==> src/rtl/bitwise_pkg.sv <==
// Shared op encoding for the bitwise/logic execution unit.
package bitwise_pkg;

    localparam int BL_OP_W = 4;

    // Codes 13-15 are reserved and evaluate to zero.
    typedef enum logic [BL_OP_W-1:0] {
        BL_AND   = 4'd0,
        BL_OR    = 4'd1,
        BL_XOR   = 4'd2,
        BL_NOR   = 4'd3,
        BL_NAND  = 4'd4,
        BL_XNOR  = 4'd5,
        BL_ANDN  = 4'd6,
        BL_ORN   = 4'd7,
        BL_RAND  = 4'd8,
        BL_ROR   = 4'd9,
        BL_RXOR  = 4'd10,
        BL_PASSA = 4'd11,
        BL_NOTA  = 4'd12
    } bl_op_e;

endpackage

==> src/rtl/elastic_pipe_stage.sv <==
// One valid/ready register slice; ready is chained combinationally from downstream.
module elastic_pipe_stage #(
    parameter int DW = 33
) (
    input  logic          clk,
    input  logic          rst_n,
    input  logic          valid_i,
    output logic          ready_o,
    input  logic [DW-1:0] data_i,
    output logic          valid_o,
    input  logic          ready_i,
    output logic [DW-1:0] data_o
);

    logic          valid_q, valid_d;
    logic [DW-1:0] data_q, data_d;

    // Loads when empty or when the held beat is leaving this cycle.
    assign ready_o = !valid_q || ready_i;

    always_comb begin
        valid_d = valid_q;
        data_d  = data_q;
        if (ready_o) begin
            valid_d = valid_i;
        end
        // Data only moves with a real beat so the output holds its last value when idle.
        if (valid_i && ready_o) begin
            data_d = data_i;
        end
    end

    always_ff @(posedge clk or negedge rst_n) begin
        if (!rst_n) begin
            valid_q <= 1'b0;
            data_q  <= '0;
        end else begin
            valid_q <= valid_d;
            data_q  <= data_d;
        end
    end

    assign valid_o = valid_q;
    assign data_o  = data_q;

endmodule

==> src/rtl/bitwise_logic_unit.sv <==
// Pipelined bitwise/logic unit: op evaluated at acceptance, result + zero flag
// carried through STAGES elastic slices.
module bitwise_logic_unit
    import bitwise_pkg::*;
#(
    parameter int WIDTH  = 32,
    parameter int STAGES = 2
) (
    input  logic               clk,
    input  logic               rst_n,
    input  logic               enable,
    input  logic               i_valid,
    output logic               o_ready,
    input  logic [BL_OP_W-1:0] i_op,
    input  logic [WIDTH-1:0]   i_1,
    input  logic [WIDTH-1:0]   i_2,
    output logic               o_valid,
    input  logic               i_ready,
    output logic [WIDTH-1:0]   o,
    output logic               o_zero
);

    logic [WIDTH-1:0] op_a, op_b, res_d;
    logic             zero_d;

    always_comb begin
        op_a  = enable ? i_1 : '0;
        op_b  = enable ? i_2 : '0;
        res_d = '0;
        case (bl_op_e'(i_op))
            BL_AND:   res_d = op_a & op_b;
            BL_OR:    res_d = op_a | op_b;
            BL_XOR:   res_d = op_a ^ op_b;
            BL_NOR:   res_d = ~(op_a | op_b);
            BL_NAND:  res_d = ~(op_a & op_b);
            BL_XNOR:  res_d = ~(op_a ^ op_b);
            BL_ANDN:  res_d = op_a & ~op_b;
            BL_ORN:   res_d = op_a | ~op_b;
            BL_RAND:  res_d[0] = &op_a;
            BL_ROR:   res_d[0] = |op_a;
            BL_RXOR:  res_d[0] = ^op_a;
            BL_PASSA: res_d = op_a;
            BL_NOTA:  res_d = ~op_a;
            default:  res_d = '0;
        endcase
        zero_d = (res_d == '0);
    end

    // Each slice gets its own scalar handshake nets so the backward ready chain
    // is a plain sequence of gates rather than a self-referencing vector.
    for (genvar g = 0; g < STAGES; g++) begin : g_stage
        logic             v_in, r_in, v_out, r_dn;
        logic [WIDTH:0]   d_in, d_out;

        if (g == 0) begin : g_head
            assign v_in = i_valid;
            assign d_in = {zero_d, res_d};
        end else begin : g_link
            assign v_in = g_stage[g-1].v_out;
            assign d_in = g_stage[g-1].d_out;
        end

        if (g == STAGES - 1) begin : g_tail
            assign r_dn = i_ready;
        end else begin : g_mid
            assign r_dn = g_stage[g+1].r_in;
        end

        elastic_pipe_stage #(
            .DW(WIDTH + 1)
        ) u_stage (
            .clk    (clk),
            .rst_n  (rst_n),
            .valid_i(v_in),
            .ready_o(r_in),
            .data_i (d_in),
            .valid_o(v_out),
            .ready_i(r_dn),
            .data_o (d_out)
        );
    end

    assign o_ready = g_stage[0].r_in;
    assign o_valid = g_stage[STAGES-1].v_out;
    assign o       = g_stage[STAGES-1].d_out[WIDTH-1:0];
    assign o_zero  = g_stage[STAGES-1].d_out[WIDTH];

endmodule

==> config.mk <==
export PLATFORM = asap7
export DESIGN_NAME = bitwise_logic_unit
export DESIGN_NICKNAME = d
export VERILOG_FILES = /design/src/rtl/bitwise_pkg.sv /design/src/rtl/elastic_pipe_stage.sv /design/src/rtl/bitwise_logic_unit.sv
export SDC_FILE = /design/constraint.sdc
export NUM_CORES = 1
export LEC_CHECK = 0
export ABC_CLOCK_PERIOD_IN_PS = 690
export BUFFER_PORTS_ARGS = -buffer_cell BUFx4_ASAP7_75t_R
export CORE_MARGIN = 1
export CORE_UTILIZATION = 60
export CORNER = WC
export DETAILED_ROUTE_END_ITERATION = 16
export PLACE_DENSITY = 0.83
export SYNTH_ARGS = -nofsm -noshare
export SYNTH_HDL_FRONTEND = slang
export SYNTH_SLANG_ARGS = --single-unit
==> constraint.sdc <==
# times in ps, capacitances in fF
create_clock -name clk -period 690 [get_ports clk]
set_input_delay 138 -clock clk [delete_from_list [all_inputs] [get_ports clk]]
set_output_delay 138 -clock clk [all_outputs]
set_load 2 [all_outputs]
Yosys cells after proc, flatten, opt, wreduce, memory -nomap -nowiden

Cells that the tools add are included.

Reduce and logical (&&, ||, !) cells: 11
Multiplexer cells: 4
Eq/ne operators: 12
Bitwise operators: 10

Operators by type and width:

| cell                                                                   | count |
|---|---|
| 31-bit case mux with 10 select lines                                   | 1 |
| 32-bit inverter                                                        | 5 |
| 32-bit bitwise AND                                                     | 2 |
| 32-bit two-way mux                                                     | 2 |
| 32-bit bitwise OR                                                      | 2 |
| 32-bit logical NOT                                                     | 1 |
| 32-bit AND reduction                                                   | 1 |
| 32-bit OR reduction                                                    | 1 |
| 32-bit parity                                                          | 1 |
| 32-bit bitwise XOR                                                     | 1 |
| 4-bit equality test (second input constant)                            | 5 |
| 4-bit by 3-bit equality test with 1-bit output (second input constant) | 4 |
| 1-bit case mux with 13 select lines                                    | 1 |
| 4-bit by 2-bit equality test with 1-bit output (second input constant) | 2 |
| 4-bit by 1-bit equality test with 1-bit output (second input constant) | 1 |
| 4-bit logical NOT                                                      | 1 |
| 1-bit logical AND                                                      | 2 |
| 1-bit logical NOT                                                      | 2 |
| 1-bit logical OR                                                       | 2 |

Input port bits: 73
Word-level logic and storage cells: 41
Flip-flop bits (word level): 68
Output and inout bits: 35

Longest topological paths before layout

Gate-level depths: netlist of the first run.

Word-level depth: 5
Mapped depth: 14
Gate-level depth less buffers: 9

Cells and area by module

Synthesis of the first run repeated with hierarchy kept, for this count alone.

Cell total of the unflattened synthesis: 1,061
Area, all modules: 122.939 um^2

By module, submodules not included:

| module             | area each (um^2) | instances | seq. area each (um^2) | cells each |
|---|---|---|---|---|
| bitwise_logic_unit | 75.874           | 1         | 0.000                 | 753 |
| elastic_pipe_stage | 23.532           | 2         | 12.889                | 154 |

Least setup slack after synthesis of the first run

Ideal clock, no wire load.

Path kind: input port to flip-flop
Start point: input port i_op[3]
End point: register g_stage[0].u_stage.data_q[32]
Setup slack: 30.6 ps
Library setup time: 33.0 ps
Stages: 14
Path buffers: 5
Arrival: 626.5 ps
Cells stage by stage: BUFx3 OR2x2 BUFx4f OR3x1 BUFx3 BUFx6f NOR2x1 AO221x1 OR4x1 NOR2x1 AND4x1 AND4x1 AO32x1 BUFx3

Longest elaborated chain between the ends: 3
Elaborated cells on any way between the ends: 16

RTL lines:

| element                                                                                            | line                     | text |
|---|---|---|
| start: declaration                                                                                 | bitwise_logic_unit.sv:14 | `input logic [BL_OP_W-1:0] i_op,` |
| 4-bit equality test, or another cell as far along                                                  | bitwise_logic_unit.sv:30 | `case (bl_op_e'(i_op))` |
| 1-bit case mux with 13 select lines / 31-bit case mux with 10 select lines (equally long branches) | bitwise_logic_unit.sv:30 |  |
| 32-bit logical NOT (*)                                                                             | bitwise_logic_unit.sv:46 | `zero_d = (res_d == '0);` |
| end signal: assignment                                                                             | elastic_pipe_stage.sv:39 | `data_q <= data_d;` |
| end: declaration                                                                                   | elastic_pipe_stage.sv:16 | `logic [DW-1:0] data_q, data_d;` |

Every way passes the cells marked *; elsewhere a longest branch is shown, timed or not.
A chain may end at the register's enable or synchronous reset.

Final worst setup path of the first run

Start point: input port i_op[1]
End point: register g_stage[0].u_stage.data_q[32]

The elaborated chain is that of the path after synthesis.

==> results of run 1 <==
-- cell usage after synthesis, types with 4 or more instances --
cell type    instances  area [um2]
OAI22x1              4      0.5832
BUFx2               80       5.832
DFFASRHQNx1         68       25.78
AO22x1               5      0.6561
OR4x1               24       2.449
OR3x1               23       2.012
AND2x2              45       3.937
AND5x1              12       1.400
NAND2x1            118       10.32
OR5x1                8      0.9331
XOR2x2              26       4.170
AOI21x1             37       4.316
BUFx6f               4      0.5832
BUFx3               17       1.487
OA211x2             23       2.683
AO21x1              79       6.911
XNOR2x2             26       4.170
OA21x2              95       9.696
AO32x1              30       3.499
OR2x2               14       1.225
AND3x1              35       3.062
AND4x1              37       3.776
AO221x1              8       1.166
OAI21x1             16       1.866
INVx1               85       3.718
NOR2x1              37       3.237
-- state kept, by name, indices dropped and copies added, names as in the netlist --
| name | count |
|---|---|
| g_stage.u_stage.data_o | 66 |
| g_stage.u_stage.valid_o | 2 |
-- worst reg2reg max path, delay by kind of cell, from the launching register on --
family	cells	stage delay, ps
compound gates	1	51
flops	1	130
buf+inv	1	95
simple gates	2	176
-- cells by family (layout without fill, tap and decap cells) --
| kind of cell | count (synthesis) | in the layout | share of synthesized area, % |
|---|---|---|---|
| buffers and inverters | 189 | 278 | 10.56 |
| other | 1 | 68 | 0.03877 |
| xor gates and xnor gates | 52 | 52 | 7.392 |
| adders and majority gates | 2 | 2 | 0.2326 |
| AOI/OAI and AO/OA | 306 | 306 | 29.21 |
| and+or+nand+nor | 360 | 360 | 29.72 |
| DFF | 68 | 68 | 22.85 |
-- power groups by stage --
stage | sequential (uW) | clock, uW | combinational [uW]
after CTS | 117 | 66.4 | 173
final | 117 | 66.4 | 174
after global routing | 118 | 68.9 | 181
after detailed placement | 119 | 0 | 172
after floorplan | 118 | 0 | 127
after global placement | 119 | 0 | 171
-- layer usage --
layer / part of all wire [%] / track usage [%] / up-vias / wire (um)
M6: 0.035 / 0 / 0 / 1
M3: 50 / 29.95 / 933 / 1440
M1: - / - / 3653 / -
M4: 15 / 2.822 / 122 / 426
M2: 31 / 31.39 / 5291 / 899
M5: 3.9 / 3.533 / 4 / 112
M7: 0 / 0 / - / 0
-- worst paths after layout --
kind / cells past startpoint / end / slack [ps]
max: 11 / g_stage[0].u_stage.data_o[32] / 92
min: 2 / g_stage[1].u_stage.valid_o / 69
max reg2reg: 4 / g_stage[0].u_stage.data_o[12] / 208
min reg2reg: 1 / g_stage[0].u_stage.data_o[31] / 92
max in group asynchronous: 1 / g_stage[1].u_stage.data_o[20] / 530
min in group asynchronous: 1 / g_stage[1].u_stage.data_o[0] / 97
-- final cells by class --
type	instances	area [um2]
Tie cell	68	2.974
Inverter	86	3.776
Clock buffer	16	1.866
Fill cell	1040	55.07
Tap cell	100	2.916
Multi-Input combinational cell	720	75.09
Sequential cell	68	25.78
Timing Repair Buffer	176	16.97
-- through the flow --
stage	worst slack (ps)	utilization, %
after global routing	85.69	70.14
after CTS	100.8	70.14
after floorplan	30.57	-
final	91.57	70.14
after global placement	9.688	69.13
after detailed placement	4.598	69.13
==> run summary, run 1 <==
The most common cell after layout, fill and taps aside was NAND2x1. From left edge to right edge, the die measures 15.71 um. The buffer and inverter count on the worst path works out to 2. Most prevalent standard cell on the critical path: AND4x1. Once layout is done, the placed cells without fillers occupy 129.4 um2. In this run, CTS created clock tree buffers numbering 9.

Gates resized during post-CTS repair numbered 0. During placement, the flow inserted port buffers numbering 107. In this run, the clock network consumes 18.6% of the power.

Synthesized instance count: 978. The critical path capture point type is a register. Setup repair after global routing left no endpoint under its margin. For this run, the slowest stage of the critical path takes 71 ps.

The post-synthesis instance area came out at 112.8 um2. The later pin in the worst-skew pair is clocked with a latency of 90 ps. The logs give 1671 MHz for the highest clock rate and 4.422 mm for the wire length of the first global-routing pass. The synthesis warning total was 1; the unique cell type count in the Yosys netlist was 42. The count of unresolved DRC violations after routing was 0; the post-route clock period utilization was 86.73%. Leading register cell type out of synthesis: DFFASRHQNx1. The via count of the first global-routing pass was 8,662; the final setup TNS was 0 ps. After detailed routing, the total wire length is 2.879 mm. A synthesized cell averages 0.1154 um2. Headroom to the max-slew limit came out at 25.89%.

The H-tree was split into 3 levels. In this run the remaining antenna-violating nets after routing total 0. STA classifies the critical path startpoint as an input port.

After layout, the design draws a total of 356.9 uW. The sequential-to-total area share from yosys stat is 22.85%, and the CTS clock-pin slew for the worst setup and hold paths is 30 ps. TritonCTS built the clock tree.

The floorplan step defined a die boundary enclosing 246.9 um2. For this run, the post-layout net count is 1,202. Hold timing on the final database bottoms out at a slack of 68.86 ps. The shortest clock period the worst path allows after layout was 598.4 ps.

Once the clock tree was built, the setup fixing pass inserted 0 buffers. Of all flip-flops after synthesis, the portion carrying an async set or reset was 100.0%. The actual slew at the worst max-slew pin was 237.2 ps. The data required time of the critical path is 750 ps. Global routing finished with a remaining overflow of 0. The start point of the worst hold path was i_ready.

In this run the power density over the cells is 2758 nW/um2. The leakage power came out at 1.401 uW. The first detailed-routing pass took 4 iterations. The min-delay analysis places its worst path in the category in2reg.

Of the total power, the share spent switching nets is 33.65%. Cell internal power was estimated by the tool at 235.4 uW. Sequential cells account for 32.8% of the total power.

The tools report the cell at the root of the clock tree as BUFx4. During I/O placement, the number of pins put on the boundary was 108. The global placer's final weighted congestion is 0.6510, and the area of placed instances is 127.5 um2.

In this run, synthesis produced a sequential element count of 68. The core box area came out at 184.4 um2. The aggregate global-route resource usage was 13.99%.

The number of maximum-capacitance violations is 0, and the highest net fanout along the worst path is 9. The number of hold violations in the final report came out at 0. The worst-case IR drop observed on VDD is 1123 uV. Number of clock sinks: 68. In this run the vertical extent of the chip is 15.71 um. The initial utilization of the core area, before any placement, comes to 61.17%.

For the final database, setup skew stands at 7.160 ps. The ratio of cells with drive above 1 in the final layout was 38.10%; the maximum number of pins on one net before global-route repair was 69. Summed over all nets, the half-perimeter wirelength after detailed placement is 2.225 mm.

The number of placed instances, taps included, is 1,218. Traced cell by cell, the critical path runs through BUFx4, BUFx2, NOR2x1, AND3x1, OA21x2, OR5x1, AOI221x1, AND4x1, AND4x1, AND4x1, AO32x1. In this run the deepest clock path goes through 2 buffers. The largest individual stage delay along the critical path comes from the cell OR5x1. The most critical setup path has its startpoint at i_op[1].

The vias per cell is 8.106. The antenna diode instance count was 0; the final setup violation count was 0. The logs give 48.6% for the combinational group share of total power and 120.1 uW for the switching power.

Type of the worst setup path: in2reg. Compared with the post-synthesis result, the final layout area differs by 14.67%. Dividing the detail-routed wire length by the instance count gives 2.333 um. The number of DRC violations after detailed-routing iteration 0 came out at 339.

The tools report the via count as 10,003. Hold repair after CTS inserted 0 buffers. The flow ran to the end, and the final reports show no timing, DRC or antenna violations. The worst register-to-register path begins at g_stage[0].u_stage.valid_o. The finished layout holds 1,234 standard cells, fillers aside. In the layout the commonest cells are NAND2x1, BUFx4, OA21x2.

The number of max-slew violations in the final report was 0; the number of rows created at floorplan was 50. In this design, the largest share of critical-path delay is due to simple AND/OR/NAND/NOR gates. Data arrives at the worst endpoint at 659 ps.
(Power assumes the default switching activity.)
==> run 2: changes to the inputs <==
CORE_UTILIZATION = 55   (was 60)
PLACE_DENSITY = 0.78   (was 0.83)
==> run summary, run 2 (synthesis gave the netlist of run 1 again) <==
For the global placer's final weighted congestion, the log shows 0.6070 (-6.8%). Critical path capture point type: a register. The ratio of cells with drive above 1 in the final layout is 38.37% (+0.27 points), and the final setup violation count is 0 (unchanged). Following the worst setup path forward leads to its endpoint at g_stage[0].u_stage.data_o[32].

The number of cells upsized or downsized after cts is 0 (unchanged), and the highest net fanout along the worst path is 14 (+5). The tools report the buffer depth of the longest clock path as 2 (unchanged). The leakage power is 1.421 uW (+1.4%), and the power density normalized to cell area is 2758 nW/um2 (about the same).

Via count: 9,920 (-0.83%). The logs give 108 (unchanged) for the number of ports placed on the die boundary and 5.870 ps (-1.291 ps) for the post-route clock skew. The tools report the data required time of the critical path as 746 ps (-4 ps).

The worst register-to-register path begins at g_stage[0].u_stage.valid_o. The initial cell density of the core was 56.37% (-4.8 points); the post-route clock period utilization was 88.15% (+1.4 points). For the number of setup buffers added after CTS, the log shows 0 (unchanged). The final setup TNS is 0 ps (unchanged).

Setup repair after global routing left no endpoint under its margin. The tools report the net count of the finished layout as 1,208 (+0.50%). The tools report the number of buffers inserted during clock tree synthesis as 9 (unchanged). The flow ran to the end, and the final reports show no timing, DRC or antenna violations.

The number of maximum-capacitance violations was 0 (unchanged). The logs give 1,184 (+14%) for the number of fill cells and 206 ps (-3 ps) for the slack of the worst reg-to-reg path. In this run the critical register-to-register path is captured at g_stage[0].u_stage.data_o[32]. From synthesis to final layout, the design area changed by 15.46%. TritonCTS built the clock tree. The number of clock sinks was 68 (unchanged); the shortest clock period the worst path allows after layout was 608.2 ps (+9.781 ps). CTS clock-pin slew for the worst setup and hold paths: 30 ps (about the same). The cell at the root of the clock tree was BUFx4. The run gives 266.4 um2 (+7.9%) as the die outline area. The actual slew at the worst max-slew pin is 263.0 ps (+25.88 ps). Leaving out fill and tap cells, the most frequent cells in the layout are NAND2x1, BUFx4, OA21x2. The logs give 52 (+4.0%) for the number of rows created at floorplan and 1644 MHz (-1.6%) for the highest clock rate.

The tools report the length of the first detailed-routing pass in iterations as 4 (unchanged). For the remaining antenna violation count, the log shows 0 (unchanged). The run gives 89 ps (about the same) as the insertion delay to the later sink of the worst-skew pair.

The setup path with the least slack is of type in2reg. The number of DRC violations after detailed-routing iteration 0 is 248 (-27%). The maximum number of pins on one net before global-route repair is 69 (unchanged). The wire length of the first global-routing pass is 4.452 mm (+0.68%). For the headroom to the max-slew limit, the log shows 17.80% (-8.1 points). The vias per cell is 7.981 (-1.5%). The critical path starts at i_op[3]. The worst min-delay path category was in2reg. The wire length after detailed routing was 2.931 mm (+1.8%); the via count of the first global-routing pass was 8,502 (-1.8%). The final design utilization was 65.08% (-5.1 points).

The total congestion overflow is 0 (unchanged), and the number of H-tree levels is 3 (unchanged). The half-perimeter wire length of the detailed placement result came out at 2.257 mm (+1.4%). The core box area was 200.2 um2 (+8.5%); the height of the die was 16.32 um (+3.9%). The die outline width was 16.32 um (+3.9%); the maximum vdd ir drop was 1337 uV (+19%).

The library cell used most frequently in the layout, excluding fill and tap cells, is NAND2x1. The wire length per cell is 2.358 um (+1.1%). STA classifies the critical path startpoint as an input port. The number of hold violations in the final report came out at 0 (unchanged). The count of cells along the worst register-to-register path works out to 7 (+3). The cts-stage hold buffer count came out at 0 (unchanged). The run gives 0 (unchanged) as the count of unresolved DRC violations after routing.

The number of max-slew violations in the final report came out at 0 (unchanged). The antenna diode instance count is 0 (unchanged), and the number of flip-flops in the largest register is 66 (unchanged). The count of input and output buffers works out to 107 (unchanged). The worst endpoint data arrival time came out at 664 ps (+6 ps). The aggregate global-route resource usage is 13.16% (-0.83 points).
run 2: cell types whose count changed in the layout (fill, tap and decap cells not counted), sizes merged:
cell,before,now
BUF,192,197
run 2: per-layer routing:
layer  up-vias  share of wire (%)  wire length (um)  global-route usage [%]
M1        3664                  -                 -                       -
M2        5315                 33               962                   30.58
M3         831                 49              1434                   26.63
M4         110                 15               427                   3.439
M5           0                3.6               106                   3.385
M6           0                  0                 0                       0
M7           -                  0                 0                       0
run 2: how the worst min path moves through the flow:
stage                                   from                             to  slack [ps]  depth (start not counted)
6_report                             i_ready     g_stage[1].u_stage.valid_o          68                          2
5_1_grt                              i_ready     g_stage[1].u_stage.valid_o          63                          2
4_1_cts                              i_ready     g_stage[1].u_stage.valid_o          66                          2
3_5_place_dp   g_stage[0].u_stage.data_o[31]  g_stage[0].u_stage.data_o[31]          90                          1
3_3_place_gp   g_stage[0].u_stage.data_o[31]  g_stage[0].u_stage.data_o[31]          90                          1
2_1_floorplan  g_stage[0].u_stage.data_o[31]  g_stage[0].u_stage.data_o[31]          85                          1
run 2: final cells by class:
cell class	count	area (um2)	share of cell area (%)
Sequential cell	68	25.78	19.79
Multi-Input combinational cell	720	75.09	57.64
Tap cell	104	3.033	2.328
Timing Repair Buffer	182	17.71	13.60
Inverter	86	3.776	2.899
Clock buffer	15	1.895	1.455
Tie cell	68	2.974	2.283
run 2: stage by stage:
stage	instances	total power, uW	setup WS, ps	hold WS (ps)	area, um2
final	1243	359.2	81.79	68.20	130.3
after detailed placement	1228	292.5	0.4136	90.25	128.4
after CTS	1243	359.5	95.08	65.84	130.3
after global placement	1228	291.0	7.860	89.69	128.4
after global routing	1243	371.0	78.68	63.40	130.3
after floorplan	1045	244.9	30.57	84.79	115.8
run 2: worst max-delay path, cell delays in order:
cell and delay, ps:
BUFx4 45, OR4x1 74, NOR2x2 81, NAND2x1 31, AO32x1 39, AND5x1 60
AND5x1 66, AND4x1 49, AND4x1 42, AO32x1 36
run 2: report_power, final:
| group | total, uW | leakage [uW] | internal [uW] | switching [uW] |
|---|---|---|---|---|
| Clock | 67.7 | 0.0332 | 39.3 | 28.4 |
| Combinational | 175 | 1.21 | 90.9 | 82.6 |
| Sequential | 117 | 0.178 | 108 | 8.81 |
| Total | 359 | 1.42 | 238 | 120 |
==> run 3: changes to the inputs <==
ABC_AREA = 1   (was not set)
PLACE_DENSITY = 0.85   (was 0.78)
==> run summary, run 3 <==
The flow ran to the end, and the final reports show no timing, DRC or antenna violations. The tree is rooted in a BUFx4. The run gives 0 (unchanged) as the cts-stage hold buffer count. The data required time of the critical path came out at 745 ps (about the same). The tools report the final setup violation count as 0 (unchanged). The area of placed instances is 155.5 um2 (+21%), and the shortest clock period the worst path allows after layout is 558.8 ps (-49.40 ps). The vias per cell is 7.080 (-11%), and the sequential-to-total area share from yosys stat is 18.06% (-4.8 points). The wire length per cell was 2.100 um (-11%); the aggregate global-route resource usage was 11.86% (-1.3 points). For the half-perimeter wire length of the detailed placement result, the log shows 2.568 mm (+14%). The synthesized design spends more area on one cell type than any other, namely DFFASRHQNx1.

The maximum number of pins on one net before global-route repair is 69 (unchanged). Maximum vdd ir drop: 1968 uV (+47%). TritonCTS built the clock tree. The wire length on M4 is 367 um (-14%), and the post-route clock skew is 7.136 ps (+1.266 ps).

The highest net fanout along the worst path is 41 (+27). Mean cell area of the mapped netlist: 0.1153 um2 (about the same). The tools report the number of cells upsized or downsized after cts as 0 (unchanged).

The tools report the number of DRC violations after detailed-routing iteration 0 as 164 (-34%). The number of hold violations in the final report is 0 (unchanged). The flip-flop and latch count after synthesis works out to 68 (unchanged).

The tools report the critical path capture point type as a register. The die outline area was 327.9 um2 (+23%). The logs give 1790 MHz (+8.8%) for the highest clock rate and 9 (unchanged) for the number of buffers inserted during clock tree synthesis. The run gives 59 (+13%) as the number of rows created at floorplan. Number of maximum-capacitance violations: 0 (unchanged). The final setup TNS is 0 ps (unchanged). The tools report the length of the first detailed-routing pass in iterations as 4 (unchanged).

The tools report the insertion delay to the later sink of the worst-skew pair as 91 ps (+2 ps). In the post-synthesis netlist, the cell with the most instances is NOR2x1. By area the synthesized netlist is led by DFFASRHQNx1, NOR2x1, NAND2x1. The number of flip-flops in the largest register works out to 66 (unchanged). The post-route non-filler standard cell count came out at 1,512 (+22%). The maximum cell stage delay along the critical path is 64 ps (-17 ps). By startpoint and endpoint, the worst setup path is classified as in2reg. The tools report the antenna diode instance count as 0 (unchanged). The compound-gate portion of the synthesized area was 22.35% (-6.9 points); the number of max-slew violations in the final report was 0 (unchanged). The simple-gate share of the synthesized area is 47.50% (+18 points).

The power density normalized to cell area is 2412 nW/um2 (-13%), and the via count is 10,705 (+7.9%). The synthesized instance count was 1,238 (+27%). The number of clock sinks was 68 (unchanged). The count of input and output buffers was 107 (unchanged); the overall power of the completed layout was 379.7 uW (+5.7%). The logs give 0 (unchanged) for the total congestion overflow and 42.64 ps (+42.22 ps) for the setup slack after placement. The area growth from synthesis to layout is 10.27%.

The logs give 1.554 uW (+9.4%) for the leakage power and 0 (unchanged) for the count of unresolved DRC violations after routing. The global placer's final weighted congestion is 0.5986 (-1.4%). The run gives 255.5 um2 (+28%) as the core box area. By area, the combinational part of the netlist is dominated by simple AND/OR/NAND/NOR gates. The via count of the first global-routing pass was 9,916 (+17%). The synthesis warning total is 1 (unchanged), and the number of setup buffers added after CTS is 0 (unchanged). Family with the most delay on the worst path: XOR/XNOR gates. The buffer and inverter count on the worst path works out to 2 (+1). Setup repair after global routing left no endpoint under its margin. The critical path goes through BUFx8, BUFx6f, NAND2x1, NAND2x1, NAND2x1, XOR2x2, XOR2x2, XOR2x2, XNOR2x1, AOI21x1, AOI21x1. The largest individual stage delay along the critical path comes from the cell BUFx6f.

The most common cell after layout, fill and taps aside is NOR2x1. In this run the worst hold path is classified as in2reg. The CTS clock-pin slew for the worst setup and hold paths works out to 31 ps (about the same).

The wire length the detailed router placed on M2 came out at 1.086 mm (+13%). The post-route clock period utilization came out at 80.99% (-7.2 points). The library cells used most frequently in the layout, excluding fill and tap cells, are NOR2x1, NAND2x1, INVx1. The post-synthesis async set-or-reset flop share is 100.0% (unchanged), and the cell area after layout is 157.4 um2 (+21%). The wire length after detailed routing is 3.175 mm (+8.3%), and the post-synthesis instance area is 142.7 um2 (+27%). Ratio of cells with drive above 1 in the final layout: 20.23% (-18 points).

For the buffer depth of the longest clock path, the log shows 2 (unchanged). The least setup slack across all paths after layout came out at 131.2 ps (+49.40 ps). The tools report the type of element launching the critical path as an input port. The actual slew at the worst max-slew pin is 242.9 ps (-20.14 ps).

Net count of the finished layout: 1,462 (+21%). The wire length on M3 is 1.624 mm (+13%). The unique cell type count in the Yosys netlist is 36 (-14%). The number of ports placed on the die boundary was 108 (unchanged).

By count the netlist is led by NOR2x1, NAND2x1, INVx1. The share of the synthesized area in the top cell type is 18.06% (-4.8 points), and the worst endpoint data arrival time is 614 ps (-50 ps). The tools report the headroom to the max-slew limit as 24.09% (+6.3 points).

The remaining antenna violation count was 0 (unchanged); the wire length of the first global-routing pass was 5.001 mm (+12%). The initial cell density of the core was 55.87% (-0.50 points); the share of the synthesized netlist area taken by xor and xnor gates was 1.931% (-5.5 points). The synthesized-area fraction occupied by adder cells was 0% (-0.23 points).

The height of the die works out to 18.11 um (+11%). Leading register cell type out of synthesis: DFFASRHQNx1. The total instance count after detailed placement came out at 1,496 (+22%). The detailed router used layers up to and including M5.

The number of H-tree levels came out at 3 (unchanged). The die outline width came out at 18.11 um (+11%).
-- run 3: changes by cell type in the layout (fill, tap and decap cells not counted), sizes merged, moves of 36 or more --
cell	change
NOR2	+223
NAND2	+110
OAI21	+103
OA21	-80
NOR3	+61
INV	+42
NAND3	+42
AND4	-36
-- run 3: routing by layer --
metal / up-vias / track usage (%)
M1: 4183 / -
M2: 5695 / 27.25
M3: 736 / 25.43
M4: 91 / 2.035
M5: 0 / 2.677
M6: 0 / 0
M7: - / 0
-- run 3: layout make-up --
| type | count | area (um2) |
|---|---|---|
| Multi-Input combinational cell | 965 | 102.5 |
| Fill cell | 1392 | 98.09 |
| Sequential cell | 68 | 25.78 |
| Timing Repair Buffer | 151 | 15.13 |
| Inverter | 126 | 5.672 |
| Tap cell | 118 | 3.441 |
| Tie cell | 68 | 2.974 |
| Clock buffer | 14 | 1.779 |
| Clock inverter | 2 | 0.1458 |
-- run 3: logic make-up after synthesis --
kind of cell    after synthesis
compound gates              277
xor+xnor                     17
buf+inv                     204
flops                        68
other cells                   1
simple gates                671
-- run 3: report_power, final --
part           switching, uW  internal [uW]  total [uW]
Clock                   30.3           38.3        68.7
Combinational            112           83.6         197
Sequential              8.64            105         114
Total                    151            227         380
-- run 3: worst paths after layout --
| path | endpoint | slack (ps) | cells after the start | from |
|---|---|---|---|---|
| max in group asynchronous | g_stage[0].u_stage.data_o[11] | 532 | 1 | rst_n |
| min in group asynchronous | g_stage[1].u_stage.data_o[21] | 91 | 1 | rst_n |
| worst max-delay path | g_stage[0].u_stage.data_o[0] | 131 | 11 | enable |
| worst min register to register | g_stage[0].u_stage.data_o[31] | 92 | 1 | g_stage[0].u_stage.data_o[31] |
| worst max register to register | g_stage[0].u_stage.data_o[32] | 201 | 12 | g_stage[1].u_stage.valid_o |
| worst min-delay path | g_stage[0].u_stage.valid_o | 89 | 2 | i_valid |
-- run 3: worst register-to-register path: stages, from the launching register on --
cell         delay [ps]
DFFASRHQNx1         101
NOR2x1               31
NAND2x1              28
NAND2x1              78
NOR3x1               59
NAND2x1              33
NOR2x1               30
NAND2x1              26
NOR2x1               20
NAND2x1              20
NOR2x1               20
NAND2x1              20
OAI21x1              15
-- run 3: stage by stage --
step                hold slack (ps)  util [%]
global placement              88.75     60.85
finish                        89.37     61.60
detailed placement            92.39     60.85
floorplan                     84.67         -
global route                  83.04     61.60
CTS                           85.67     61.60
